`src/rtl/loader_pkg.sv`:
```
// Shared definitions for the instruction memory loader: FSM states and stream framing.
package loader_pkg;

  localparam int DEF_ADDR_W = 15;
  localparam int DEF_DATA_W = 16;

  // LEN_HI, LEN_LO up front; one checksum byte at the end
  localparam int HDR_LEN = 2;
  localparam int CHK_LEN = 1;

  typedef enum logic [3:0] {
    IDLE,
    LEN_HI,
    LEN_LO,
    DATA_HI,
    DATA_LO,
    WRITE,
    CHECK,
    DONE,
    ERROR
  } state_t;

endpackage

```
`src/rtl/instr_mem_loader.sv`:
```
// Byte-stream loader for instruction memory. Assembles big-endian words, writes them
// to consecutive addresses, verifies an XOR checksum and releases the CPU hold.
module instr_mem_loader
  import loader_pkg::*;
#(
  parameter int ADDR_W    = DEF_ADDR_W,
  parameter int DATA_W    = DEF_DATA_W,
  parameter int BASE_ADDR = 0,
  parameter int MAX_WORDS = (2 ** ADDR_W) - BASE_ADDR
) (
  input  logic              clk,
  input  logic              rst,
  input  logic              start,
  input  logic              in_valid,
  input  logic [7:0]        in_data,
  output logic              in_ready,
  output logic              mem_we,
  output logic [ADDR_W-1:0] mem_addr,
  output logic [DATA_W-1:0] mem_wdata,
  output logic              cpu_hold,
  output logic              busy,
  output logic              done,
  output logic              err,
  output logic [15:0]       words_loaded
);

  state_t      state, state_next;
  logic [15:0] len;
  logic [7:0]  hi_byte;
  logic [7:0]  checksum;
  logic        accept;
  logic [15:0] len_cand;
  logic [15:0] words_inc;

  assign in_ready  = (state == LEN_HI) || (state == LEN_LO) || (state == DATA_HI) ||
                     (state == DATA_LO) || (state == CHECK);
  assign accept    = in_valid && in_ready;
  assign len_cand  = {len[15:8], in_data};
  assign words_inc = words_loaded + 16'd1;

  always_ff @(posedge clk) begin
    if (rst) state <= IDLE;
    else     state <= state_next;
  end

  always_comb begin
    state_next = state;
    mem_we     = 1'b0;
    cpu_hold   = 1'b1;
    busy       = 1'b1;
    done       = 1'b0;
    err        = 1'b0;
    case (state)
      IDLE: begin
        busy = 1'b0;
        if (start) state_next = LEN_HI;
      end
      LEN_HI:  if (accept) state_next = LEN_LO;
      LEN_LO: begin
        if (accept) begin
          if (len_cand == 16'd0)                 state_next = CHECK;
          else if (int'(len_cand) > MAX_WORDS)   state_next = ERROR;
          else                                   state_next = DATA_HI;
        end
      end
      DATA_HI: if (accept) state_next = DATA_LO;
      DATA_LO: if (accept) state_next = WRITE;
      WRITE: begin
        mem_we     = 1'b1;
        state_next = (words_inc == len) ? CHECK : DATA_HI;
      end
      CHECK: begin
        if (accept) state_next = (in_data == checksum) ? DONE : ERROR;
      end
      DONE: begin
        done     = 1'b1;
        cpu_hold = 1'b0;
        busy     = 1'b0;
        if (start) state_next = LEN_HI;
      end
      ERROR: begin
        err  = 1'b1;
        busy = 1'b0;
        if (start) state_next = LEN_HI;
      end
      default: state_next = IDLE;
    endcase
  end

  always_ff @(posedge clk) begin
    if (rst) begin
      len          <= '0;
      hi_byte      <= '0;
      checksum     <= '0;
      mem_addr     <= ADDR_W'(BASE_ADDR);
      mem_wdata    <= '0;
      words_loaded <= '0;
    end else begin
      case (state)
        IDLE, DONE, ERROR: begin
          if (start) begin
            checksum     <= '0;
            words_loaded <= '0;
            mem_addr     <= ADDR_W'(BASE_ADDR);
          end
        end
        LEN_HI: if (accept) len[15:8] <= in_data;
        LEN_LO: if (accept) len[7:0]  <= in_data;
        DATA_HI: begin
          if (accept) begin
            hi_byte  <= in_data;
            checksum <= checksum ^ in_data;
          end
        end
        DATA_LO: begin
          if (accept) begin
            mem_wdata <= DATA_W'({hi_byte, in_data});
            checksum  <= checksum ^ in_data;
          end
        end
        // address wraps naturally at the top of the ADDR_W space
        WRITE: begin
          mem_addr     <= mem_addr + 1'b1;
          words_loaded <= words_inc;
        end
        default: ;
      endcase
    end
  end

endmodule

```
`config.mk`:
```
export PLATFORM = ihp-sg13g2
export DESIGN_NAME = instr_mem_loader
export DESIGN_NICKNAME = d
export VERILOG_FILES = /design/src/rtl/loader_pkg.sv /design/src/rtl/instr_mem_loader.sv
export SDC_FILE = /design/constraint.sdc
export NUM_CORES = 1
export LEC_CHECK = 0
export BUFFER_PORTS_ARGS = -buffer_cell sg13g2_buf_1
export CAP_MARGIN = 30
export CORE_MARGIN = 25
export CORE_UTILIZATION = 55
export DETAILED_ROUTE_END_ITERATION = 7
export PLACE_DENSITY = 0.82
export SLEW_MARGIN = 25
export SYNTH_ARGS = -nofsm -noshare
export SYNTH_HDL_FRONTEND = slang
export SYNTH_SLANG_ARGS = --single-unit
```
`constraint.sdc`:
```
create_clock -name clk -period 1.7 [get_ports clk]
set_input_delay 0.255 -clock clk [delete_from_list [all_inputs] [get_ports clk]]
set_output_delay 0.255 -clock clk [all_outputs]
set_load 0.1 [all_outputs]
```
==> results of run 1 <==
-- worst register-to-register path, stage delays in order (launching register included) --
cell,delay [ns]
dfrbpq_1,0.25
nand4_1,0.19
buf_1,0.22
nor4_2,0.22
xnor2_1,0.11
a221oi_1,0.13
nand3_1,0.17
or3_1,0.17
a21oi_2,0.07
-- per-stage QoR --
| stage | util [%] | power (W) | worst slack (ns) |
|---|---|---|---|
| after floorplan | - | 0.00386 | 0.00516 |
| after global placement | 62.5 | 0.00410 | 0.174 |
| after detailed placement | 62.5 | 0.00413 | 0.0877 |
| after CTS | 65.4 | 0.00540 | 0.0698 |
| after global routing | 65.6 | 0.00563 | -0.0541 |
| final | 65.6 | 0.00539 | 0.0336 |
-- area by class of cell --
cell class,count,area (µm²)
Clock buffer,17,392
Clock inverter,13,70.8
Fill cell,788,5420
Inverter,16,88.9
Multi-Input combinational cell,446,4260
Sequential cell,83,4070
Tie cell,83,602
Timing Repair Buffer,113,846
-- routing by layer --
layer	up-vias	part of all wire, %	track usage [%]
Metal4	4	5.8	0.172
Metal1	2350	-	-
Metal3	181	41	11.2
Metal2	1998	53	21.2
Metal5	-	0.21	0
-- synth_stat cells, types with 13 or more instances --
library cell  count  area share (%)
a21oi_1          80             8.2
nand2_1          86             7.0
o21ai_1          45             4.6
a22oi_1          16             2.0
nand2b_1         23             2.3
xnor2_1          22             3.6
inv_1            16            0.98
nor2b_1          17             1.7
nand4_1          13             1.6
nand3_1          21             2.1
dfrbpq_1         83              46
nor3_1           13             1.3
buf_1            41             3.3
nor2_1           45             3.7
-- state kept, by name, indices dropped and copies added, names as in the netlist --
signal        count
checksum          8
hi_byte           8
len              16
mem_addr         15
mem_wdata        16
state             4
words_loaded     16
-- repair_timing --
action | 4_1_cts | 5_1_grt
setup buffers | 0 | 3
endpoints found under the hold margin | 0 | 0
resized for setup | 1 | 2
endpoints found under the setup margin | 1 | 3
pin swaps | 0 | 2
-- worst max path at each step --
stage / startpoint / endpoint / slack (ns) / cells past startpoint
global route: words_loaded[0] / state[0] / -0.05 / 8
global placement: words_loaded[3] / state[2] / 0.17 / 8
detailed placement: words_loaded[3] / state[2] / 0.09 / 8
floorplan: mem_addr[2] / mem_addr[14] / 0.005 / 8
finish: words_loaded[3] / state[2] / 0.03 / 8
CTS: state[2] / mem_we / 0.07 / 5
-- power by group through the flow --
stage / registers [W] / clock network, W / logic [W]
after global routing: 0.00288 / 0.00138 / 0.00137
after floorplan: 0.00295 / 0 / 0.000907
after CTS: 0.00287 / 0.00129 / 0.00124
after global placement: 0.00289 / 0 / 0.00121
final: 0.00287 / 0.00127 / 0.00125
after detailed placement: 0.00290 / 0 / 0.00123
-- kinds of logic after synthesis --
family          Yosys count  synth area share (%)
other cells               1                0.0816
buf+inv                  71                  6.53
flops                    83                  45.7
simple gates            270                  27.1
mux                       4                 0.816
xor+xnor                 25                  4.08
compound gates          147                  15.6
==> flow_summary_export.csv, run 1 <==
group,metric,value,unit
logic_synthesis,yosysUniqueCellTypes,35,
drt,dr.pass1.iters,4,
finish,final_common_cell,"buf_1",
drt,drc_errors,0,
setup_path,path_max_fanout,8,
logic_synthesis,syn_area,8890,µm²
timing,min_period,1.67,ns
drt,route.metal3.wl,7370,µm
pwr,power_frac_seq,53.2,%
timing,setup_viol_count_final,0,
drt,routed_wl,18000,µm
drt,via_count,4533,
min_path,hold_path.class,"primary input to flip-flop",
setup_path,rr_endpoint,"state[2]",
cts,holdBufCountCts,0,
placement,place_congestion,0.507,
drt,routed_via_density,5.88,
timing,holdWs,0.198,ns
global_routing,grt_pass1_wl,28700,µm
floorplan,die_h,177,µm
logic_synthesis,ys_ff_latch,83,
logic_synthesis,synth_cells,601,
setup_path,slowest_stage,"dfrbpq_1",
global_routing,antenna_found_initial,0,
drt,ant_nets,0,
cts,cts_tree,"built",
floorplan,io_pins,65,
setup_path,r2r_cells,8,
finish,final_cell_area,10300,µm²
drt,wire_per_inst,23.4,µm
logic_synthesis,ys_warn_count,1,
drt,wl_metal2,9560,µm
pwr,clkPwrFrac,23.5,%
pwr,p_switching,0.00149,W
floorplan,core_area,15700,µm²
setup_path,path_buf_inv,1,
floorplan,start_util,56.5,%
logic_synthesis,syn_area_per_cell,14.8,µm²
setup_path,path_cells,"nand4_1 > buf_1 > nor4_2 > xnor2_1 > a221oi_1 > nand3_1 > or3_1 > a21oi_2",
setup_path,reg2reg_from,"words_loaded[3]",
timing,slew_headroom,82.4,%
drt,drt_iter0_markers,259,
pwr,ir_worst_vdd,19.7,mV
logic_synthesis,ys_seq_area_share,45.7,%
floorplan,row_count,33,
setup_path,cp-end-kind,"flip-flop",
setup_path,slowest_delay,0.25,ns
setup_path,critPathLaunchType,"flip-flop",
timing,drv_fanout,1,
outcome,status,"finished, violations left",
finish,area_growth,16.2,%
cts,htree_levels,4,
cts,cts_root_buffer,"buf_4",
outcome,violations,"max-fanout violations",
global_routing,grt.total_usage,7.86,%
placement,post-dp-hpwl,13900,µm
global_routing,grt_remaining_overflow,0,
floorplan,die_w,177,µm
min_path,holdPathEnd,"len[12]",
cts,numCtsBuffers,17,
timing,skew,0.00403,ns
flow_run,drv_cap,0,
setup_path,critPathArrivalTime,1.87,ns
global_routing,grt_pass1_vias,4413,
drt,wl_metal4,1050,µm
finish,fin_nets,772,
placement,io_buffers,64,
global_routing,grt_max_degree,17,
cts,insertion_delay,0.33,ns
timing,tightest_slew,0.442,ns
finish,diodes,0,
timing,fmax,600,MHz
timing,slew_violations,0,
setup_path,reg2reg_slack,0.03,ns
cts,clk_path_buf_depth,2,
floorplan,tap_cells,0,
pwr,leakage,384,nW
floorplan,dieArea,31400,µm²
finish,fin_cells,771,
setup_path,required,1.91,ns
pwr,powerDensity,522,nW/µm²
placement,dpl_cell_area,9840,µm²
pwr,swShare,27.7,%
timing,hold_viol_final,0,
timing,setup_tns,0,ns
pwr,internal_power,0.00390,W
placement,placedCellCount,738,
setup_path,critical_path_class,"flip-flop to flip-flop",
cts,cts_sinks,83,
setup_path,cpLargestDelayFamily,"simple AND/OR/NAND/NOR gates",
finish,drive_gt1_share,5.71,%
logic_synthesis,synth_flop_cell,"dfrbpq_1",
finish,final_cell_mix,"buf_1 (107), nand2_1 (86), tiehi (83)",
min_path,hp-start,"in_data[4]",
min_path,holdPathStages,3,
cts,clk_pin_slew,0.04,ns
timing,period_share,98.0,%
pwr,combPwrFrac,23.2,%
Note: power is estimated with default switching activity, not from simulation.
==> inputs of run 2 (changes only) <==
--- a/config.mk
+++ b/config.mk
@@ -10,7 +10,9 @@
 export CORE_MARGIN = 25
 export CORE_UTILIZATION = 55
 export DETAILED_ROUTE_END_ITERATION = 7
+export MAX_ROUTING_LAYER = Metal4
 export PLACE_DENSITY = 0.82
+export RECOVER_POWER = 50
 export SLEW_MARGIN = 25
 export SYNTH_ARGS = -nofsm -noshare
 export SYNTH_HDL_FRONTEND = slang
==> run 2 against run 1 <==
Effect of this change:
- the run still ends with max-fanout violations unresolved
- combinational power about the same
- worst setup slack improved by 0.013 ns
- sequential share of layout area grew 0.058 points
- cell area is 0.28% lower
- sequential power about the same
- fmax is 0.79% higher
- via count is 0.22% higher
- global-route usage is 3.0 points higher
- critical path type unchanged
==> flow_summary_export.csv, run 2 (synthesized netlist as in run 1, its figures left out) <==
group,metric,value,unit
setup_path,required,1.91,ns
drt,wl_metal2,9700,µm
outcome,status,"finished, violations left",
global_routing,grt_pass1_vias,4429,
drt,via_count,4543,
drt,drt_iter0_markers,275,
timing,setup_viol_count_final,0,
setup_path,reg2reg_from,"words_loaded[1]",
floorplan,die_w,177,µm
timing,drv_fanout,1,
placement,place_congestion,0.626,
timing,slew_violations,0,
pwr,ir_worst_vdd,19.6,mV
setup_path,critical_path_class,"flip-flop to flip-flop",
setup_path,rr_endpoint,"state[2]",
global_routing,grt_remaining_overflow,0,
finish,final_cell_mix,"buf_1 (107), nand2_1 (86), tiehi (83)",
timing,hold_viol_final,0,
finish,drive_gt1_share,4.93,%
timing,period_share,97.3,%
setup_path,cp-end-kind,"flip-flop",
finish,top_regs,"len: 16 flops, mem_wdata: 16 flops, words_loaded: 16 flops",
setup_path,path_max_fanout,8,
finish,final_common_cell,"buf_1",
floorplan,core_area,15700,µm²
cts,insertion_delay,0.33,ns
global_routing,grt_pass1_wl,28700,µm
pwr,powerDensity,521,nW/µm²
placement,io_buffers,64,
cts,clk_path_buf_depth,2,
global_routing,antenna_found_initial,0,
drt,routed.top_layer,"Metal4",
setup_path,crit_start,"words_loaded[1]",
drt,routed_via_density,5.89,
min_path,hold_path.class,"primary input to flip-flop",
floorplan,row_count,33,
timing,layout_setup_ws,0.0466,ns
timing,fmax,605,MHz
cts,cts_sinks,83,
placement,post-dp-hpwl,13900,µm
setup_path,critPathLaunchType,"flip-flop",
drt,route.metal3.wl,7370,µm
global_routing,grt_max_degree,17,
floorplan,tap_cells,0,
timing,skew,0.00405,ns
placement,placedCellCount,738,
floorplan,dieArea,31400,µm²
placement,pre_cts_ws,0.0877,ns
drt,dr.pass1.iters,4,
cts,numCtsBuffers,17,
flow_run,drv_cap,0,
timing,min_period,1.65,ns
min_path,hp-start,"in_data[4]",
timing,tightest_slew,0.442,ns
finish,final-seq-area,4070,µm²
setup_path,reg2reg_slack,0.05,ns
drt,wire_per_inst,23.4,µm
drt,ant_nets,0,
finish,fillerInstances,792,
finish,diodes,0,
floorplan,die_h,177,µm
cts,cts_tree,"built",
pwr,leakage,385,nW
global_routing,grt.total_usage,10.9,%
cts,htree_levels,4,
finish,multiInputGateArea,4230,µm²
floorplan,start_util,56.5,%
outcome,violations,"max-fanout violations",
drt,drc_errors,0,
drt,wl_metal4,984,µm
finish,fin_cells,771,
drt,routed_wl,18100,µm
cts,cts_root_buffer,"buf_4",
timing,slew_headroom,82.4,%
setup_path,r2r_cells,8,
cts,clk_pin_slew,0.04,ns
finish,area_growth,15.9,%
floorplan,io_pins,65,
finish,fin_nets,772,
cts,holdBufCountCts,0,
setup_path,setup.worst_path.end,"state[2]",
setup_path,critPathArrivalTime,1.86,ns
## run 2: per-layer routing
layer / track usage (%) / vias up
Metal1: - / 2350
Metal4: 0.172 / 0
Metal5: - / -
Metal3: 11.2 / 172
Metal2: 21.2 / 2021
## run 2: how the worst min path moves through the flow
stage / to / slack (ns) / cells after the start
2_1_floorplan: mem_wdata[10] / 0.27 / 2
3_3_place_gp: mem_wdata[10] / 0.28 / 2
3_5_place_dp: mem_wdata[0] / 0.29 / 2
4_1_cts: len[12] / 0.18 / 3
5_1_grt: len[12] / 0.18 / 3
6_report: len[12] / 0.20 / 3
## run 2: metrics by stage
step / area [µm²] / utilization, % / TNS, ns / power (W) / hold slack (ns)
after global placement: 9840 / 62.5 / 0 / 0.00410 / 0.284
after global routing: 10300 / 65.4 / -0.104 / 0.00561 / 0.182
after floorplan: 9510 / - / 0 / 0.00386 / 0.274
final: 10300 / 65.4 / 0 / 0.00537 / 0.197
after CTS: 10300 / 65.4 / 0 / 0.00540 / 0.179
after detailed placement: 9840 / 62.5 / 0 / 0.00413 / 0.287
## run 2: worst max-delay path: stages (launching register included)
cell      delay [ns]
dfrbpq_1        0.25
nand4_1         0.18
buf_1           0.22
nor4_2          0.22
xnor2_1         0.11
a221oi_1        0.12
nand3_1         0.18
or3_1           0.17
a21oi_2         0.07
## run 2: repair_timing
item / 4_1_cts / 5_1_grt
resized for setup: 1 / 2
setup buffers: 0 / 3
setup endpoints to repair: 1 / 3
pin swaps: 0 / 2
## run 2: where the power goes
| group | total [W] | internal [W] | switching (W) |
|---|---|---|---|
| logic | 0.00124 | 0.000360 | 0.000881 |
| clock network | 0.00127 | 0.000732 | 0.000533 |
| registers | 0.00287 | 0.00280 | 0.0000675 |
| total | 0.00537 | 0.00389 | 0.00148 |
## run 2: area by class of cell
| type | instances | share of cell area [%] |
|---|---|---|
| clock buffers | 17 | 3.80 |
| repair buffers | 113 | 8.21 |
| tie cells | 83 | 5.85 |
| flip-flops and latches | 83 | 39.5 |
| multi-input cells | 446 | 41.1 |
| inverters | 16 | 0.863 |
| clock inverters | 13 | 0.687 |
==> inputs of run 3 (changes only) <==
==> constraint.sdc (replaced) <==
create_clock -name clk -period 2.1 [get_ports clk]
set_input_delay 0.315 -clock clk [delete_from_list [all_inputs] [get_ports clk]]
set_output_delay 0.315 -clock clk [all_outputs]
set_load 0.1 [all_outputs]
==> run 3 against run 2 <==
Effect of this change:
- the flow still finishes with violations (max-fanout violations)
- sequential share of layout area is 0.34 points higher
- critical path depth down 3
- first-iteration DRC count is 14% higher
- wire length is 0.35% lower
- cell count decreased by 1.0%
- core utilization decreased by 0.59 points
- register-to-register slack better by 0.27 ns
- non-clock buffer count decreased by 8
- largest cell class unchanged
==> flow_summary_export.csv, run 3 (synthesized netlist as in run 1, its figures left out) <==
group,metric,value,unit
outcome,status,"finished, violations left",
outcome,violations,"max-fanout violations",
drt,wl_metal4,678,µm
drt,routed_via_density,5.98,
global_routing,grt_remaining_overflow,0,
floorplan,io_pins,65,
setup_path,slowest_delay,0.27,ns
cts,numCtsBuffers,17,
finish,final_common_cell,"buf_1",
timing,slew_violations,0,
pwr,powerDensity,426,nW/µm²
global_routing,grt_max_degree,17,
cts,postCtsSetupBuffers,0,
timing,period_share,88.7,%
cts,insertion_delay,0.34,ns
timing,hold_viol_final,0,
setup_path,setup.worst_path.end,"mem_we",
drt,drt_iter0_markers,314,
cts,cts_sinks,83,
timing,skew,0.00393,ns
cts,htree_levels,4,
cts,cts_root_buffer,"buf_4",
global_routing,grt_pass1_vias,4406,
floorplan,core_area,15700,µm²
drt,wire_per_inst,23.6,µm
drt,routed_wl,18000,µm
floorplan,dieArea,31400,µm²
global_routing,antenna_found_initial,0,
cts,holdBufCountCts,0,
setup_path,crit_start,"state[2]",
setup_path,r2r_cells,8,
pwr,ir_worst_vdd,7.35,mV
setup_path,cp-end-kind,"primary output",
setup_path,slowest_stage,"dfrbpq_1",
min_path,hold_path.class,"primary input to flip-flop",
timing,tightest_slew,0.452,ns
timing,slew_headroom,82.0,%
placement,post-dp-hpwl,13900,µm
flow_run,drv_cap,0,
global_routing,grt_pass1_wl,28400,µm
setup_path,critPathArrivalTime,1.55,ns
finish,area_growth,14.8,%
floorplan,start_util,56.5,%
timing,min_period,1.86,ns
cts,clk_pin_slew,0.04,ns
timing,rsz0062_at_grt,"no",
drt,route.metal3.wl,7520,µm
cts,clk_path_buf_depth,2,
setup_path,path_cells,"nand2_1 > or3_1 > inv_1 > buf_2 > buf_2",
setup_path,required,1.78,ns
drt,ant_nets,0,
timing,drv_fanout,1,
placement,io_buffers,64,
timing,setup_viol_count_final,0,
global_routing,grt.total_usage,10.8,%
pwr,leakage,387,nW
timing,fmax,537,MHz
floorplan,die_w,177,µm
cts,cts_tree,"built",
cts,postCtsResizedCells,0,
drt,dr.pass1.iters,5,
finish,final_cell_mix,"buf_1 (103), nand2_1 (86), dfrbpq_1 (83), tiehi (83), a21oi_1 (80)",
setup_path,reg2reg_from,"words_loaded[2]",
setup_path,cp_common_cell,"buf_2",
finish,top_regs,"len: 16 flops, mem_wdata: 16 flops, words_loaded: 16 flops",
floorplan,die_h,177,µm
drt,via_count,4564,
finish,fin_nets,764,
floorplan,tap_cells,0,
drt,wl_metal2,9790,µm
setup_path,critical_path_class,"flip-flop to primary output",
finish,drive_gt1_share,3.80,%
timing,setup_tns,0,ns
floorplan,row_count,33,
setup_path,path_max_fanout,8,
setup_path,reg2reg_slack,0.32,ns
drt,drc_errors,0,
placement,place_congestion,0.636,
finish,finish.utilization,64.8,%
setup_path,rr_endpoint,"state[2]",
setup_path,critPathLaunchType,"flip-flop",
finish,diodes,0,
run 3: cell count changes in the layout (fill, tap and decap cells not counted), sizes merged:
cell	previous run	this run
buf	130	122
run 3: worst min-delay path by stage:
stage	from	endpoint	slack (ns)	depth (start not counted)
6_report	rst	mem_addr[2]	0.21	2
5_1_grt	rst	mem_addr[2]	0.19	2
4_1_cts	rst	mem_addr[2]	0.20	2
3_5_place_dp	mem_wdata[12]	mem_wdata[12]	0.29	2
3_3_place_gp	hi_byte[1]	mem_wdata[9]	0.28	2
2_1_floorplan	hi_byte[2]	mem_wdata[10]	0.27	2
run 3: stage by stage:
step | total power, W | cells | setup WS, ns | instance area [µm²] | hold WS [ns]
CTS | 0.00435 | 763 | 0.222 | 10200 | 0.197
finish | 0.00435 | 763 | 0.236 | 10200 | 0.205
global route | 0.00452 | 763 | 0.119 | 10200 | 0.185
global placement | 0.00329 | 733 | 0.462 | 9760 | 0.284
detailed placement | 0.00331 | 733 | 0.383 | 9760 | 0.285
floorplan | 0.00311 | 683 | 0.0995 | 9490 | 0.274
run 3: routing by layer:
| layer | share of wire (%) | track usage, % | up-vias |
|---|---|---|---|
| Metal1 | - | - | 2327 |
| Metal2 | 54 | 20.7 | 2097 |
| Metal3 | 42 | 11.4 | 140 |
| Metal4 | 3.8 | 0.0287 | 0 |
| Metal5 | 0 | - | - |
run 3: power by group:
part           switching (W)  internal (W)  total (W)
clock               0.000448      0.000594    0.00104
combinational       0.000698      0.000275   0.000973
sequential         0.0000667       0.00226    0.00233
total                0.00121       0.00313    0.00435
run 3: layout make-up:
cell class	count	area, µm²
fill	807	5540
multi-input combinational	446	4230
sequential	83	4070
timing repair buffer	105	766
tie	83	602
clock buffer	17	392
inverter	16	87.1
clock inverter	13	70.8
run 3: critical path, delay by kind of cell (launching register included):
kind                   cells  cell delay, ns
DFF                        1            0.27
buffers and inverters      3            0.61
and+or+nand+nor            2            0.33
